===== config.mk =====
export PLATFORM = asap7
export DESIGN_NAME = mem_port_arbiter
export DESIGN_NICKNAME = d
export VERILOG_FILES = /design/src/rtl/mem_port_arbiter_pkg.sv /design/src/rtl/mem_port_arbiter_wait_timer.sv /design/src/rtl/mem_port_arbiter.sv
export SDC_FILE = /design/constraint.sdc
export NUM_CORES = 1
export LEC_CHECK = 0
export BUFFER_PORTS_ARGS = -buffer_cell BUFx2_ASAP7_75t_R
export CAP_MARGIN = 0
export CORE_ASPECT_RATIO = 0.75
export CORE_MARGIN = 1.2
export CORE_UTILIZATION = 50
export CORNER = BC
export DETAILED_ROUTE_END_ITERATION = 8
export PLACE_DENSITY_LB_ADDON = 0.1
export SETUP_SLACK_MARGIN = 30.0
export SLEW_MARGIN = 20
export SYNTH_ARGS = -nofsm -noshare
export SYNTH_HDL_FRONTEND = slang
export SYNTH_HIERARCHICAL = 1
export SYNTH_MINIMUM_KEEP_SIZE = 0
export SYNTH_SLANG_ARGS = --single-unit

===== constraint.sdc =====
# times in ps, capacitances in fF
create_clock -name clk -period 390 [get_ports clk]
set_input_delay 0 -clock clk [delete_from_list [all_inputs] [get_ports clk]]
set_output_delay 0 -clock clk [all_outputs]
set_load 1 [all_outputs]

===== src/rtl/mem_port_arbiter_pkg.sv =====
// Shared definitions for the fetch / load-store memory port arbiter.
package mem_port_arbiter_pkg;

  // Arbiter FSM encoding
  typedef enum logic [1:0] {
    ST_IDLE = 2'd0,
    ST_BUSY = 2'd1,
    ST_DONE = 2'd2
  } arb_state_t;

  // Requester identities, also used as the tie-break history value
  localparam logic OWNER_FETCH = 1'b0;
  localparam logic OWNER_DATA  = 1'b1;

  // Memory wait cycles tolerated before an access is declared timed out
  localparam int DEFAULT_MAX_WAIT = 15;

  // Pick the requester to serve; on a tie the one not served last wins
  function automatic logic pick_owner(input logic f_req, input logic d_req,
                                      input logic last_owner);
    logic owner;
    if (f_req && d_req) begin
      owner = ~last_owner;
    end else if (d_req) begin
      owner = OWNER_DATA;
    end else begin
      owner = OWNER_FETCH;
    end
    return owner;
  endfunction

endpackage


===== src/rtl/mem_port_arbiter_wait_timer.sv =====
// Bounded-wait counter: counts memory stall cycles of one access and flags
// when the allowed number of stall cycles has been used up.
module mem_wait_timer
  import mem_port_arbiter_pkg::*;
#(
  parameter int MAX_WAIT = DEFAULT_MAX_WAIT
) (
  input  logic clk,
  input  logic rst,
  input  logic clear,
  input  logic enable,
  output logic expired
);

  localparam int              CNT_W = $clog2(MAX_WAIT + 1);
  localparam logic [CNT_W-1:0] LIMIT = CNT_W'(MAX_WAIT);

  logic [CNT_W-1:0] r_count;

  // Stall counter: cleared between accesses, saturates at the limit
  always_ff @(posedge clk) begin
    if (!rst) begin
      r_count <= '0;
    end else if (clear) begin
      r_count <= '0;
    end else if (enable && (r_count != LIMIT)) begin
      r_count <= r_count + CNT_W'(1);
    end
  end

  assign expired = (r_count == LIMIT);

endmodule


===== src/rtl/mem_port_arbiter.sv =====
// Arbitrates the single-port unified memory between instruction fetch and
// load/store. One access at a time: grant in IDLE, hold the latched request
// on the memory bus in BUSY, return a one-cycle response pulse in DONE.
module mem_port_arbiter
  import mem_port_arbiter_pkg::*;
#(
  parameter int ADDR_W   = 32,
  parameter int DATA_W   = 32,
  parameter int MAX_WAIT = DEFAULT_MAX_WAIT
) (
  input  logic                clk,
  input  logic                rst,
  input  logic                fetch_req,
  input  logic [ADDR_W-1:0]   fetch_addr,
  output logic                fetch_gnt,
  output logic                fetch_valid,
  output logic [DATA_W-1:0]   fetch_rdata,
  output logic                fetch_err,
  input  logic                data_req,
  input  logic                data_we,
  input  logic [ADDR_W-1:0]   data_addr,
  input  logic [DATA_W-1:0]   data_wdata,
  input  logic [DATA_W/8-1:0] data_wstrb,
  output logic                data_gnt,
  output logic                data_valid,
  output logic [DATA_W-1:0]   data_rdata,
  output logic                data_err,
  output logic                mem_req,
  output logic                mem_we,
  output logic [ADDR_W-1:0]   mem_addr,
  output logic [DATA_W-1:0]   mem_wdata,
  output logic [DATA_W/8-1:0] mem_wstrb,
  input  logic [DATA_W-1:0]   mem_rdata,
  input  logic                mem_ready
);

  arb_state_t          r_state;
  logic                r_last_owner;
  logic                r_owner;
  logic                r_we;
  logic [ADDR_W-1:0]   r_addr;
  logic [DATA_W-1:0]   r_wdata;
  logic [DATA_W/8-1:0] r_wstrb;
  logic [DATA_W-1:0]   r_rdata;
  logic                r_err;
  logic                r_fetch_valid;
  logic                r_data_valid;

  logic w_busy;
  logic w_grant;
  logic w_owner;
  logic w_expired;

  assign w_busy  = (r_state == ST_BUSY);
  // Grants only in IDLE and never while reset is being applied
  assign w_grant = rst && (r_state == ST_IDLE) && (fetch_req || data_req);
  assign w_owner = pick_owner(fetch_req, data_req, r_last_owner);

  assign fetch_gnt = w_grant && (w_owner == OWNER_FETCH);
  assign data_gnt  = w_grant && (w_owner == OWNER_DATA);

  mem_wait_timer #(
    .MAX_WAIT (MAX_WAIT)
  ) u_wait_timer (
    .clk     (clk),
    .rst     (rst),
    .clear   (!w_busy),
    .enable  (w_busy && !mem_ready),
    .expired (w_expired)
  );

  // Arbiter FSM with request latches and response registers
  always_ff @(posedge clk) begin
    if (!rst) begin
      r_state       <= ST_IDLE;
      r_last_owner  <= OWNER_FETCH;
      r_owner       <= OWNER_FETCH;
      r_we          <= 1'b0;
      r_addr        <= '0;
      r_wdata       <= '0;
      r_wstrb       <= '0;
      r_rdata       <= '0;
      r_err         <= 1'b0;
      r_fetch_valid <= 1'b0;
      r_data_valid  <= 1'b0;
    end else begin
      r_fetch_valid <= 1'b0;
      r_data_valid  <= 1'b0;
      case (r_state)
        ST_IDLE: begin
          if (w_grant) begin
            r_owner      <= w_owner;
            r_last_owner <= w_owner;
            if (w_owner == OWNER_DATA) begin
              r_we    <= data_we;
              r_addr  <= data_addr;
              r_wdata <= data_wdata;
              r_wstrb <= data_wstrb;
            end else begin
              r_we    <= 1'b0;
              r_addr  <= fetch_addr;
              r_wdata <= '0;
              r_wstrb <= '0;
            end
            r_state <= ST_BUSY;
          end
        end
        ST_BUSY: begin
          // A ready on the threshold cycle still counts as success
          if (mem_ready) begin
            r_rdata       <= r_we ? '0 : mem_rdata;
            r_err         <= 1'b0;
            r_fetch_valid <= (r_owner == OWNER_FETCH);
            r_data_valid  <= (r_owner == OWNER_DATA);
            r_state       <= ST_DONE;
          end else if (w_expired) begin
            r_rdata       <= '0;
            r_err         <= 1'b1;
            r_fetch_valid <= (r_owner == OWNER_FETCH);
            r_data_valid  <= (r_owner == OWNER_DATA);
            r_state       <= ST_DONE;
          end
        end
        ST_DONE: begin
          r_state <= ST_IDLE;
        end
        default: begin
          r_state <= ST_IDLE;
        end
      endcase
    end
  end

  assign mem_req   = w_busy;
  assign mem_we    = r_we;
  assign mem_addr  = r_addr;
  assign mem_wdata = r_wdata;
  assign mem_wstrb = r_wstrb;

  // Response is presented only to the owner, and only in its valid cycle
  assign fetch_valid = r_fetch_valid;
  assign fetch_rdata = r_fetch_valid ? r_rdata : '0;
  assign fetch_err   = r_fetch_valid & r_err;
  assign data_valid  = r_data_valid;
  assign data_rdata  = r_data_valid ? r_rdata : '0;
  assign data_err    = r_data_valid & r_err;

endmodule


==> results by group, run 1 <==
Setup path
  • Critical Path AT: 278 ps
  • Startpoint type of the worst setup path: register
  • CP max stage delay: 102 ps
  • Worst R2R Path Depth: 6
  • WS Path Type: reg -> out
  • Worst EP required: 390 ps
  • Critical path's slowest cell: DFFHQNx1
  • Critical-path cell list: OAI21x1, BUFx3, AND2x2, BUFx2
  • CP Buf/Inv Count: 2
  • CP max FO: 36
  • Crit-path leading delay family: flip-flops
  • Crit. path cell count: 4
  • CP endpoint kind: primary output

Timing
  • Final setup vio count: 0
  • Worst-margin pin slew: 189 ps
  • Relative slew slack: approximately two fifths
  • Clock skew: 3.45 ps
  • Setup_tns: 0 ps
  • Fin crit period: 278 ps
  • Endpoints failing hold: 0
  • Max-slew violation count: 0
  • Fin Hold WS: 4.21 ps
  • FMAX: 3.60 GHz
  • RSZ-0062 raised after global routing: false
  • Fin crit share: 71.2%

Global route
  • Total grt overflow: 0
  • First-pass GRT wire length: approximately 3.4 mm
  • GRT Util Overall: 11.6%
  • Pin count of the biggest net entering global routing: 47
  • Number of global-route vias before repair: 7073

Clock tree
  • # resized after CTS: 0
  • TritonCTS Buffers: 9
  • Clock sink count: 111
  • CTS tree: done
  • Root Driver: BUFx4
  • Max Root-Sink Buffers: 2
  • Reg clk slew, reported paths: 24 ps
  • # H-tree levels: 3
  • Skew-Pair Late Insertion Delay: ~50 ps

Synth
  • Post-Syn Area: ~77 um^2
  • Register area share after synthesis: 42.2%
  • Post-Syn Instances: 608
  • Syn avg cell area: around 0.13 um^2
  • Mapped Nets: 746
  • Number of synthesized register bits: 111
  • Syn. warnings: 33
  • Distinct cells, synth: 23

Placed design
  • GPL Wtd Cong: 0.549
  • # port buffers: 277
  • HPWL after DPL: 1.45 mm

Drt
  • Via count: 8277
  • DRC violations left: 0
  • Max Used Layer: M5
  • DR WL M3: 1.27 mm
  • M2 WL: 818 um
  • Router iterations before antenna repair: 4
  • Final antenna-violating net count: 0
  • Initial DRC count: 160
  • Vias per std cell: 6.34
  • WL per Instance: 1.93 um
  • DR WL M4: 287 um
  • DRT Wirelength: 2.52 mm

Die
  • IO Pins: around 280
  • Die Span X: 16.7 um
  • Die span in y: 13.1 um
  • Placeable Area: 150 um^2
  • Starting Density: 51.1%
  • Rows: 39
  • DIE AREA: 219 um^2

Power and ir drop
  • Switching fraction of total power: 28.9%
  • PwrDens: 8370 nW/um^2
  • Worst VDD drop: 3.28 mV
  • Combinational share of power: approximately 28%
  • Lkg Pwr: ~72 nW
  • P_int: 0.000744 W
  • Clock power share: 24.6%
  • Sequential fraction of design power: 47.0%
  • Psw: 0.000302 W

Final layout
  • Area growth, synth to finish: 62.9%
  • Diode count: 0
  • Final core occ: 83.2%
  • Final nets: 1360
  • Share of post-route cells with drive strength above 1: 61.2%

Hold path
  • WHS Path Cells: 4
  • Tightest Hold Check Type: in -> reg

Status
  • Status: completed

Run
  • Max-Cap Viols: 0
## cells in the final DEF, fill, tap and decap left out, drive strengths merged, types with 2 or more instances in the layout
cell type  instances
BUF              664
INV              118
OA21               4
AO22              69
OAI21              2
AO21              35
NAND2              4
DFFHQN           111
OA211             35
AOI21             64
AND3               4
AND2              41
NOR2              69
## Yosys cell counts
cell      number  area [um^2]
BUFx3          5        0.437
OA211x2       35         4.08
BUFx2         43         3.13
AO21x1        35         3.06
BUFx6f         2        0.292
DFFHQNx1     111         32.4
OA21x2         4        0.408
NAND2x1        4        0.350
AOI221x1       1        0.204
AND5x1         1        0.117
AND3x2         1        0.102
AO22x1        69         9.05
OR4x1          1        0.102
AND3x1         3        0.262
AND4x1         1        0.102
AOI211x1       1        0.175
INVx1        113         4.94
OR5x1          1        0.117
AOI21x1       64         7.46
AND2x2        41         3.59
OAI21x1        2        0.233
NOR2x1        69         6.04
INVx2          1       0.0583
## worst min-delay path, delay by kind of cell
kind | cells | cell delay, ps
buffers and inverters | 2 | 44
AND/OR/NAND/NOR | 1 | 15
AO/OA/AOI/OAI | 1 | 7
## layout make-up
cell class | instances | area (um^2)
Timing Repair Buffer | 653 | 47.7
Multi-Input combinational cell | 333 | 35.5
Sequential cell | 111 | 32.4
Fill cell | 629 | 25.2
Inverter | 114 | 5.00
Tap cell | 78 | 2.27
Clock buffer | 11 | 1.47
Clock inverter | 5 | 0.642
## per-stage QoR
stage	setup slack (ps)	power, W	instance area, um^2	cells
2_1_floorplan	225	0.000639	76.7	608
3_3_place_gp	162	0.000699	95.8	918
3_5_place_dp	159	0.000701	95.8	918
4_1_cts	114	0.000991	112	1122
5_1_grt	101	0.00107	125	1305
6_report	112	0.00105	125	1305
## flip-flops by register name, indices dropped and copies added, names as in the netlist
register,count
r_rdata,32
r_owner,1
fetch_valid,1
mem_wstrb,4
r_err,1
data_valid,1
u_wait_timer/r_count,4
mem_we,1
mem_addr,32
r_state,2
mem_wdata,32
## metal layers
layer  track usage, %  vias up
M1                  -     3223
M2               24.6     4208
M3               22.3      679
M4               5.02      167
M5               4.91        0
M6                  0        0
M7                  0        -
## worst paths after layout
kind	end	slack, ps	start
hold reg to reg	u_wait_timer/r_count[1]$_SDFFE_PP0P_	47	u_wait_timer/r_count[1]$_SDFFE_PP0P_
setup reg to reg	mem_addr[30]$_SDFFE_PN0P_	130	r_owner$_SDFFE_PN0P_
setup / recovery	fetch_gnt	112	r_owner$_SDFFE_PN0P_
hold / removal	u_wait_timer/r_count[1]$_SDFFE_PP0P_	4	rst
## cells by family after synthesis
kind of cell | Yosys count | share of synthesized area [%]
flops | 111 | 42.2
buf+inv | 164 | 11.6
simple gates | 122 | 14.0
compound gates | 211 | 32.2
## power groups by stage
stage	logic (W)	registers, W	clock network, W
floorplan	0.000137	0.000502	0
global placement	0.000191	0.000508	0
detailed placement	0.000193	0.000508	0
CTS	0.000243	0.000491	0.000258
global route	0.000309	0.000494	0.000268
finish	0.000297	0.000492	0.000257
## what timing repair did
item	in CTS	in global routing
endpoints found under the hold margin	109	86
setup buffers	0	0
hold buffers	188	183
No activity file was read; power rests on OpenSTA's default activity.
==> inputs of run 2 (changes only) <==
ABC_AREA = 1   (was not set)
clock period = 290 ps   (was 390 ps; I/O delays follow)
==> run 2 against run 1 <==
  * The run now ends with negative hold slack unresolved
  * Clock power is 30% higher
  * Setup slack worse by 72 ps
  * Count of clock-buffer cells in the layout is 1 lower
  * Clock skew is 1.1 ps higher
  * Core utilization is 1.8 points lower
  * Worst hold slack worse by 5.2 ps
  * Sequential power is 32% higher
  * Non-clock buffer count is 99 higher
  * Largest cell class unchanged
==> results by group, run 2 <==
Status
  • Status: finished, violations left (was completed)
  • Failing checks: negative hold slack

Timing
  • Clock skew: 4.53 ps (was 3.45 ps)
  • Setup_tns: 0 ps (unchanged)
  • Relative slew slack: 55.0% (was 41.1%)
  • RSZ-0062 raised after global routing: false (unchanged)
  • Fin crit period: 250 ps
  • Final setup vio count: 0 (unchanged)
  • FMAX: 4.00 GHz
  • Fin Hold WS: -1.03 ps (was 4.21 ps)
  • Fin crit share: 86.3%
  • Endpoints failing hold: 1 (was 0)
  • Worst-margin pin slew: 144 ps (was 189 ps)
  • Max-slew violation count: 0 (unchanged)
  • Worst setup margin: 39.8 ps (was 112 ps)

Placed design
  • Place WS: 68.0 ps (was 159 ps)
  • # port buffers: 277 (unchanged)
  • GPL Wtd Cong: 0.554 (was 0.549)
  • HPWL after DPL: 1.59 mm (was 1.45 mm)

Clock tree
  • TritonCTS Buffers: 9 (unchanged)
  • Clock sink count: 111 (unchanged)
  • # H-tree levels: 3 (unchanged)
  • Post-CTS setup buffers: 0 (unchanged)
  • Root Driver: BUFx4 (unchanged)
  • Max Root-Sink Buffers: 2 (unchanged)
  • Skew-Pair Late Insertion Delay: 52 ps (was 50 ps)
  • CTS tree: done (unchanged)
  • Reg clk slew, reported paths: 25 ps (was 24 ps)

Power and ir drop
  • P_int: 0.000975 W (was 0.000744 W)
  • Clock power share: 22.3% (was 24.6%)
  • Psw: 0.000522 W (was 0.000302 W)
  • Sequential fraction of design power: 43.5% (was 47.0%)
  • Worst VDD drop: 5.61 mV (was 3.28 mV)
  • Switching fraction of total power: 34.9% (was 28.9%)
  • PwrDens: 9960 nW/um^2 (was 8370 nW/um^2)
  • Lkg Pwr: 92.6 nW (was 71.6 nW)
  • Pwr Total: 0.00150 W (was 0.00105 W)
  • Combinational share of power: 34.2% (was 28.4%)

Synth
  • Main synth FF type: DFFHQNx1 (unchanged)
  • Top-count cell post-synth: NOR2x1 (was INVx1)
  • Register area share after synthesis: 34.0% (was 42.2%)
  • Yosys top cell by area: DFFHQNx1 (unchanged)
  • Top cell type's share of synthesized area: 34.0% (was 42.2%)
  • Post-Syn Instances: 789 (was 608)
  • Synth cell count leaders: 141 x NOR2x1, 137 x NAND2x1, 115 x INVx1 (was 113 x INVx1, 111 x DFFHQNx1, 69 x AO22x1, 69 x NOR2x1, 64 x AOI21x1)
  • Distinct cells, synth: 22 (was 23)
  • Post-Syn Area: 95.1 um^2 (was 76.7 um^2)
  • Asr flop ratio synth: 0% (unchanged)
  • Syn avg cell area: 0.121 um^2 (was 0.126 um^2)
  • Syn. warnings: 33 (unchanged)
  • Number of synthesized register bits: 111 (unchanged)
  • Mapped Nets: 927 (was 746)
  • Ranking of synthesized cells by area: DFFHQNx1 34%, NOR2x1 13%, NAND2x1 13% (was DFFHQNx1 42%, AO22x1 12%, AOI21x1 9.7%)

Drt
  • Final antenna-violating net count: 0 (unchanged)
  • DR WL M3: 1.37 mm (was 1.27 mm)
  • Vias per std cell: 5.86 (was 6.34)
  • WL per Instance: 1.73 um (was 1.93 um)
  • Router iterations before antenna repair: 4 (unchanged)
  • DR WL M4: 285 um (was 287 um)
  • Via count: 9301 (was 8277)
  • DRT Wirelength: 2.74 mm (was 2.52 mm)
  • Initial DRC count: 108 (was 160)
  • DRC violations left: 0 (unchanged)
  • M2 WL: 932 um (was 818 um)

Final layout
  • Area taken by flip-flops and latches: 32.4 um^2 (unchanged)
  • Fillers: 841 (was 629)
  • Commonest non-fill, non-tap cells in the layout: 737 x BUFx2, 141 x NOR2x1, 137 x NAND2x1 (was 648 x BUFx2, 113 x INVx1, 111 x DFFHQNx1)
  • Commonest non-fill, non-tap cell in the layout: BUFx2 (unchanged)
  • Final nets: 1634 (was 1360)
  • Area of the multi-input gates: 52.5 um^2 (was 35.5 um^2)
  • Diode count: 0 (unchanged)
  • Share of post-route cells with drive strength above 1: 54.2% (was 61.2%)
  • Area growth, synth to finish: 58.0% (was 62.9%)
  • Final core occ: 81.5% (was 83.2%)

Setup path
  • CP endpoint kind: primary output (unchanged)
  • CP max stage delay: 51 ps (was 102 ps)
  • Reg2Reg Launch Point: u_wait_timer/r_count[0]$_SDFFE_PP0P_ (was r_owner$_SDFFE_PN0P_)
  • Critical Path AT: 250 ps (was 278 ps)
  • Critical path's slowest cell: DFFHQNx1 (unchanged)
  • Critical-path cell list: NAND2x2, BUFx6f, NOR2x2, BUFx8, NAND2x1, INVx1, BUFx2 (was OAI21x1, BUFx3, AND2x2, BUFx2)
  • CP max FO: 38 (was 36)
  • Crit-path leading delay family: buffers and inverters (was flip-flops)
  • Startpoint type of the worst setup path: register (unchanged)
  • Worst EP required: 290 ps (was 390 ps)
  • CP Buf/Inv Count: 4 (was 2)
  • Setup crit start: r_state[1]$_SDFFE_PN0P_ (was r_owner$_SDFFE_PN0P_)
  • Reg2reg setup slack: 63 ps (was 130 ps)
  • WS Path Type: reg -> out (unchanged)

Die
  • DIE AREA: 263 um^2 (was 219 um^2)
  • IO Pins: 278 (unchanged)
  • Rows: 43 (was 39)
  • Placeable Area: 184 um^2 (was 150 um^2)
  • Die Span X: 18.3 um (was 16.7 um)
  • Starting Density: 51.6% (was 51.1%)
  • Die span in y: 14.3 um (was 13.1 um)

Global route
  • First-pass GRT wire length: 3.72 mm (was 3.38 mm)
  • Number of global-route vias before repair: 7952 (was 7073)
  • GRT Util Overall: 10.6% (was 11.6%)
  • Pin count of the biggest net entering global routing: 60 (was 47)
  • Total grt overflow: 0 (unchanged)

Hold path
  • Hold path start: fetch_addr[21] (was rst)
  • Tightest Hold Check Type: in -> reg (unchanged)

Run
  • Max-Cap Viols: 0 (unchanged)
run 2: final timing paths:
kind / to / cells past startpoint
setup reg to reg: r_rdata[5]$_SDFFE_PN0P_ / 8
hold / removal: mem_addr[21]$_SDFFE_PN0P_ / 7
hold reg to reg: u_wait_timer/r_count[3]$_SDFFE_PP0P_ / 1
setup / recovery: data_gnt / 7
run 2: area by class of cell:
type | instances | area share, %
multi-input combinational | 504 | 34.9
sequential | 111 | 21.6
clock buffer | 10 | 0.689
tap | 86 | 1.67
timing repair buffer | 752 | 36.9
clock inverter | 6 | 0.777
inverter | 118 | 3.47
run 2: worst register-to-register path, delay by kind of cell, from the launching register on:
kind	cells	stage delay (ps)
and+or+nand+nor	5	98
DFF	1	57
buffers and inverters	2	51
AOI/OAI and AO/OA	1	22
run 2: cells by family after synthesis:
family | count (synthesis) | synth area share (%)
AND/OR/NAND/NOR | 361 | 36.8
buffers and inverters | 174 | 10.7
AO/OA/AOI/OAI | 143 | 18.4
flip-flops | 111 | 34.0
run 2: power by group through the flow:
| stage | logic, W | registers [W] | clock network (W) |
|---|---|---|---|
| after floorplan | 0.000273 | 0.000671 | 0 |
| after global placement | 0.000361 | 0.000673 | 0 |
| final | 0.000512 | 0.000651 | 0.000333 |
| after global routing | 0.000535 | 0.000653 | 0.000350 |
| after detailed placement | 0.000362 | 0.000674 | 0 |
| after CTS | 0.000435 | 0.000650 | 0.000336 |
run 2: layer usage:
metal  share of wire [%]  GRT usage, %
M2                    34          21.9
M3                    50          20.6
M4                    10          5.69
M5                   5.8          4.00
M6                     0             0
M7                     0             0
run 2: timing repair:
item / CTS / global route
endpoints found under the hold margin: 107 / 74
hold buffers: 228 / 232
gates resized for setup: 3 / 2
endpoints found under the setup margin: 1 / 1
run 2: through the flow:
step	instance area [um^2]	cells
5_1_grt	150	1587
6_report	150	1587
4_1_cts	133	1355
2_1_floorplan	95.1	789
3_5_place_dp	114	1111
3_3_place_gp	114	1111
==> inputs of run 3 (changes only) <==
--- a/constraint.sdc
+++ b/constraint.sdc
@@ -4,2 +4,2 @@
 set_output_delay 0 -clock clk [all_outputs]
-set_load 1 [all_outputs]
+set_load 2 [all_outputs]
==> run 3 against run 2 <==
  * The run still ends with negative hold slack unresolved
  * Maximum frequency increased by 0.65%
  * Worst hold slack gained 0.69 ps
  * Clock skew decreased by 1.0 ps
  * Critical endpoint unchanged
  * Largest cell class unchanged
  * Global-route usage is 0.096 points lower
  * Critical path type unchanged
  * Core utilization decreased by 0.39 points
==> results by group, run 3 (synthesized netlist as in run 2, its figures left out) <==
Final layout
  • Final nets: 1620 (was 1634)
  • Commonest non-fill, non-tap cells in the layout: 724 x BUFx2, 141 x NOR2x1, 137 x NAND2x1 (was 737 x BUFx2, 141 x NOR2x1, 137 x NAND2x1)
  • Final Cell Area: 149 um^2 (was 150 um^2)
  • Diode count: 0 (unchanged)
  • Share of post-route cells with drive strength above 1: 53.7% (was 54.2%)
  • Commonest non-fill, non-tap cell in the layout: BUFx2 (unchanged)
  • Area growth, synth to finish: 57.2% (was 58.0%)
  • Fillers: 847 (was 841)

Timing
  • Final setup vio count: 0 (unchanged)
  • Max-slew violation count: 0 (unchanged)
  • FMAX: 4.02 GHz (was 4.00 GHz)
  • Setup_tns: 0 ps (unchanged)
  • Relative slew slack: 55.6% (was 55.0%)
  • RSZ-0062 raised after global routing: false (unchanged)
  • Fin crit period: 249 ps (was 250 ps)
  • Fin crit share: 85.7% (was 86.3%)
  • Endpoints failing hold: 1 (unchanged)
  • Fin Hold WS: -0.343 ps (was -1.03 ps)
  • Worst-margin pin slew: 142 ps (was 144 ps)
  • Clock skew: 3.51 ps (was 4.53 ps)

Global route
  • GRT Max-Usage Layer: M2 (unchanged)
  • First-pass GRT wire length: 3.70 mm (was 3.72 mm)
  • GRT Util Overall: 10.5% (was 10.6%)
  • Total grt overflow: 0 (unchanged)
  • GRT M2 Usage: 22.3% (was 21.9%)
  • M4 Resource Use GR: 5.40% (was 5.69%)
  • Pin count of the biggest net entering global routing: 60 (unchanged)
  • Number of global-route vias before repair: 7921 (was 7952)
  • Grt M3 use: 19.9% (was 20.6%)

Clock tree
  • Post-CTS setup buffers: 0 (unchanged)
  • Reg clk slew, reported paths: 24 ps (was 25 ps)
  • Max Root-Sink Buffers: 2 (unchanged)
  • CTS tree: done (unchanged)
  • Clock sink count: 111 (unchanged)
  • Skew-Pair Late Insertion Delay: 50 ps (was 52 ps)
  • # H-tree levels: 3 (unchanged)
  • TritonCTS Buffers: 9 (unchanged)
  • Root Driver: BUFx4 (unchanged)

Die
  • IO Pins: 278 (unchanged)
  • Die span in y: 14.3 um (unchanged)
  • DIE AREA: 263 um^2 (unchanged)
  • Starting Density: 51.6% (unchanged)
  • Placeable Area: 184 um^2 (unchanged)
  • Die Span X: 18.3 um (unchanged)
  • Rows: 43 (unchanged)

Power and ir drop
  • Pwr Total: 0.00154 W (was 0.00150 W)
  • Lkg Pwr: 92.2 nW (was 92.6 nW)
  • PwrDens: 10300 nW/um^2 (was 9960 nW/um^2)
  • Worst VDD drop: 6.11 mV (was 5.61 mV)

Drt
  • DRT Wirelength: 2.68 mm (was 2.74 mm)
  • M2 WL: 934 um (was 932 um)
  • DRC violations left: 0 (unchanged)
  • DR WL M3: 1.33 mm (was 1.37 mm)
  • Vias per std cell: 5.92 (was 5.86)
  • Final antenna-violating net count: 0 (unchanged)
  • Via count: 9313 (was 9301)
  • DR WL M4: 273 um (was 285 um)
  • Router iterations before antenna repair: 4 (unchanged)
  • Initial DRC count: 132 (was 108)
  • WL per Instance: 1.71 um (was 1.73 um)

Placed design
  • GPL Wtd Cong: 0.553 (was 0.554)
  • HPWL after DPL: 1.59 mm (about the same)
  • DP Area: 114 um^2 (unchanged)
  • # port buffers: 277 (unchanged)

Setup path
  • Worst R2R Path Depth: 8 (unchanged)
  • Worst EP required: 290 ps (about the same)
  • Critical Path AT: 249 ps (was 250 ps)
  • Startpoint type of the worst setup path: register (unchanged)
  • WS Path Type: reg -> out (unchanged)
  • CP max FO: 38 (unchanged)
  • CP endpoint kind: primary output (unchanged)

Status
  • Status: finished, violations left (unchanged)
  • Failing checks: negative hold slack (unchanged)

Hold path
  • WHS Path Cells: 7 (unchanged)
  • Tightest Hold Check Type: in -> reg (unchanged)

Run
  • Max-Cap Viols: 0 (unchanged)
## run 3: cell types whose count changed in the layout (fill, tap and decap cells not counted)
cell | before | now
INVx8 | 1 | 0
BUFx6f | 5 | 4
INVx6 | 1 | 0
INVx3 | 0 | 2
BUFx2 | 737 | 724
CKINVDCx6p67 | 2 | 0
BUFx12 | 0 | 1
BUFx24 | 0 | 1
CKINVDCx5p33 | 0 | 2
INVx5 | 2 | 0
BUFx10 | 0 | 1
BUFx4f | 1 | 0
## run 3: through the flow
stage / instances / setup slack (ps) / utilization, %
finish: 1573 / 41.4 / 81.1
global route: 1573 / 29.7 / 81.1
CTS: 1355 / 30.7 / 72.4
detailed placement: 1111 / 68.3 / 62.0
global placement: 1111 / 69.6 / 62.0
floorplan: 789 / 108 / -
## run 3: final cells by class
class / count / area, um^2 / share of cell area [%]
sequential: 111 / 32.4 / 21.7
multi-input combinational: 504 / 52.5 / 35.1
clock inverter: 4 / 0.787 / 0.527
clock buffer: 12 / 1.66 / 1.11
inverter: 118 / 5.21 / 3.48
timing repair buffer: 738 / 54.5 / 36.4
tap: 86 / 2.51 / 1.68
## run 3: routing by layer
| metal | up-vias | share of wire [%] |
|---|---|---|
| M2 | 4779 | 35 |
| M4 | 171 | 10 |
| M3 | 564 | 49 |
| M5 | 0 | 5.5 |
| M7 | - | 0 |
| M1 | 3799 | - |
| M6 | 0 | 0 |
## run 3: path summary, 6_finish.rpt
check	from	endpoint	slack, ps
hold reg to reg	u_wait_timer/r_count[3]$_SDFFE_PP0P_	u_wait_timer/r_count[3]$_SDFFE_PP0P_	43
setup reg to reg	u_wait_timer/r_count[0]$_SDFFE_PP0P_	r_rdata[18]$_SDFFE_PN0P_	67
setup / recovery	r_state[1]$_SDFFE_PN0P_	data_gnt	41
hold / removal	fetch_addr[18]	mem_addr[18]$_SDFFE_PN0P_	-0.3
## run 3: what timing repair did
action | in CTS | in global routing
resized for setup | 3 | 4
hold endpoints to repair | 106 | 75
pin swaps | 0 | 0
hold buffers | 228 | 218
setup endpoints to repair | 1 | 1
## run 3: worst max-delay path, cell delays in order, from the launching register on
cell and delay, ps:
DFFHQNx1 51, NAND2x2 16, BUFx8 29, NOR2x2 13, BUFx10 32, NAND2x1 14, INVx1 10, BUFx2 17
## run 3: where the power goes
group / leakage [nW] / switching, W / internal (W)
registers: 18.2 / 0.0000262 / 0.000625
logic: 72.3 / 0.000276 / 0.000242
clock network: 1.70 / 0.000210 / 0.000159
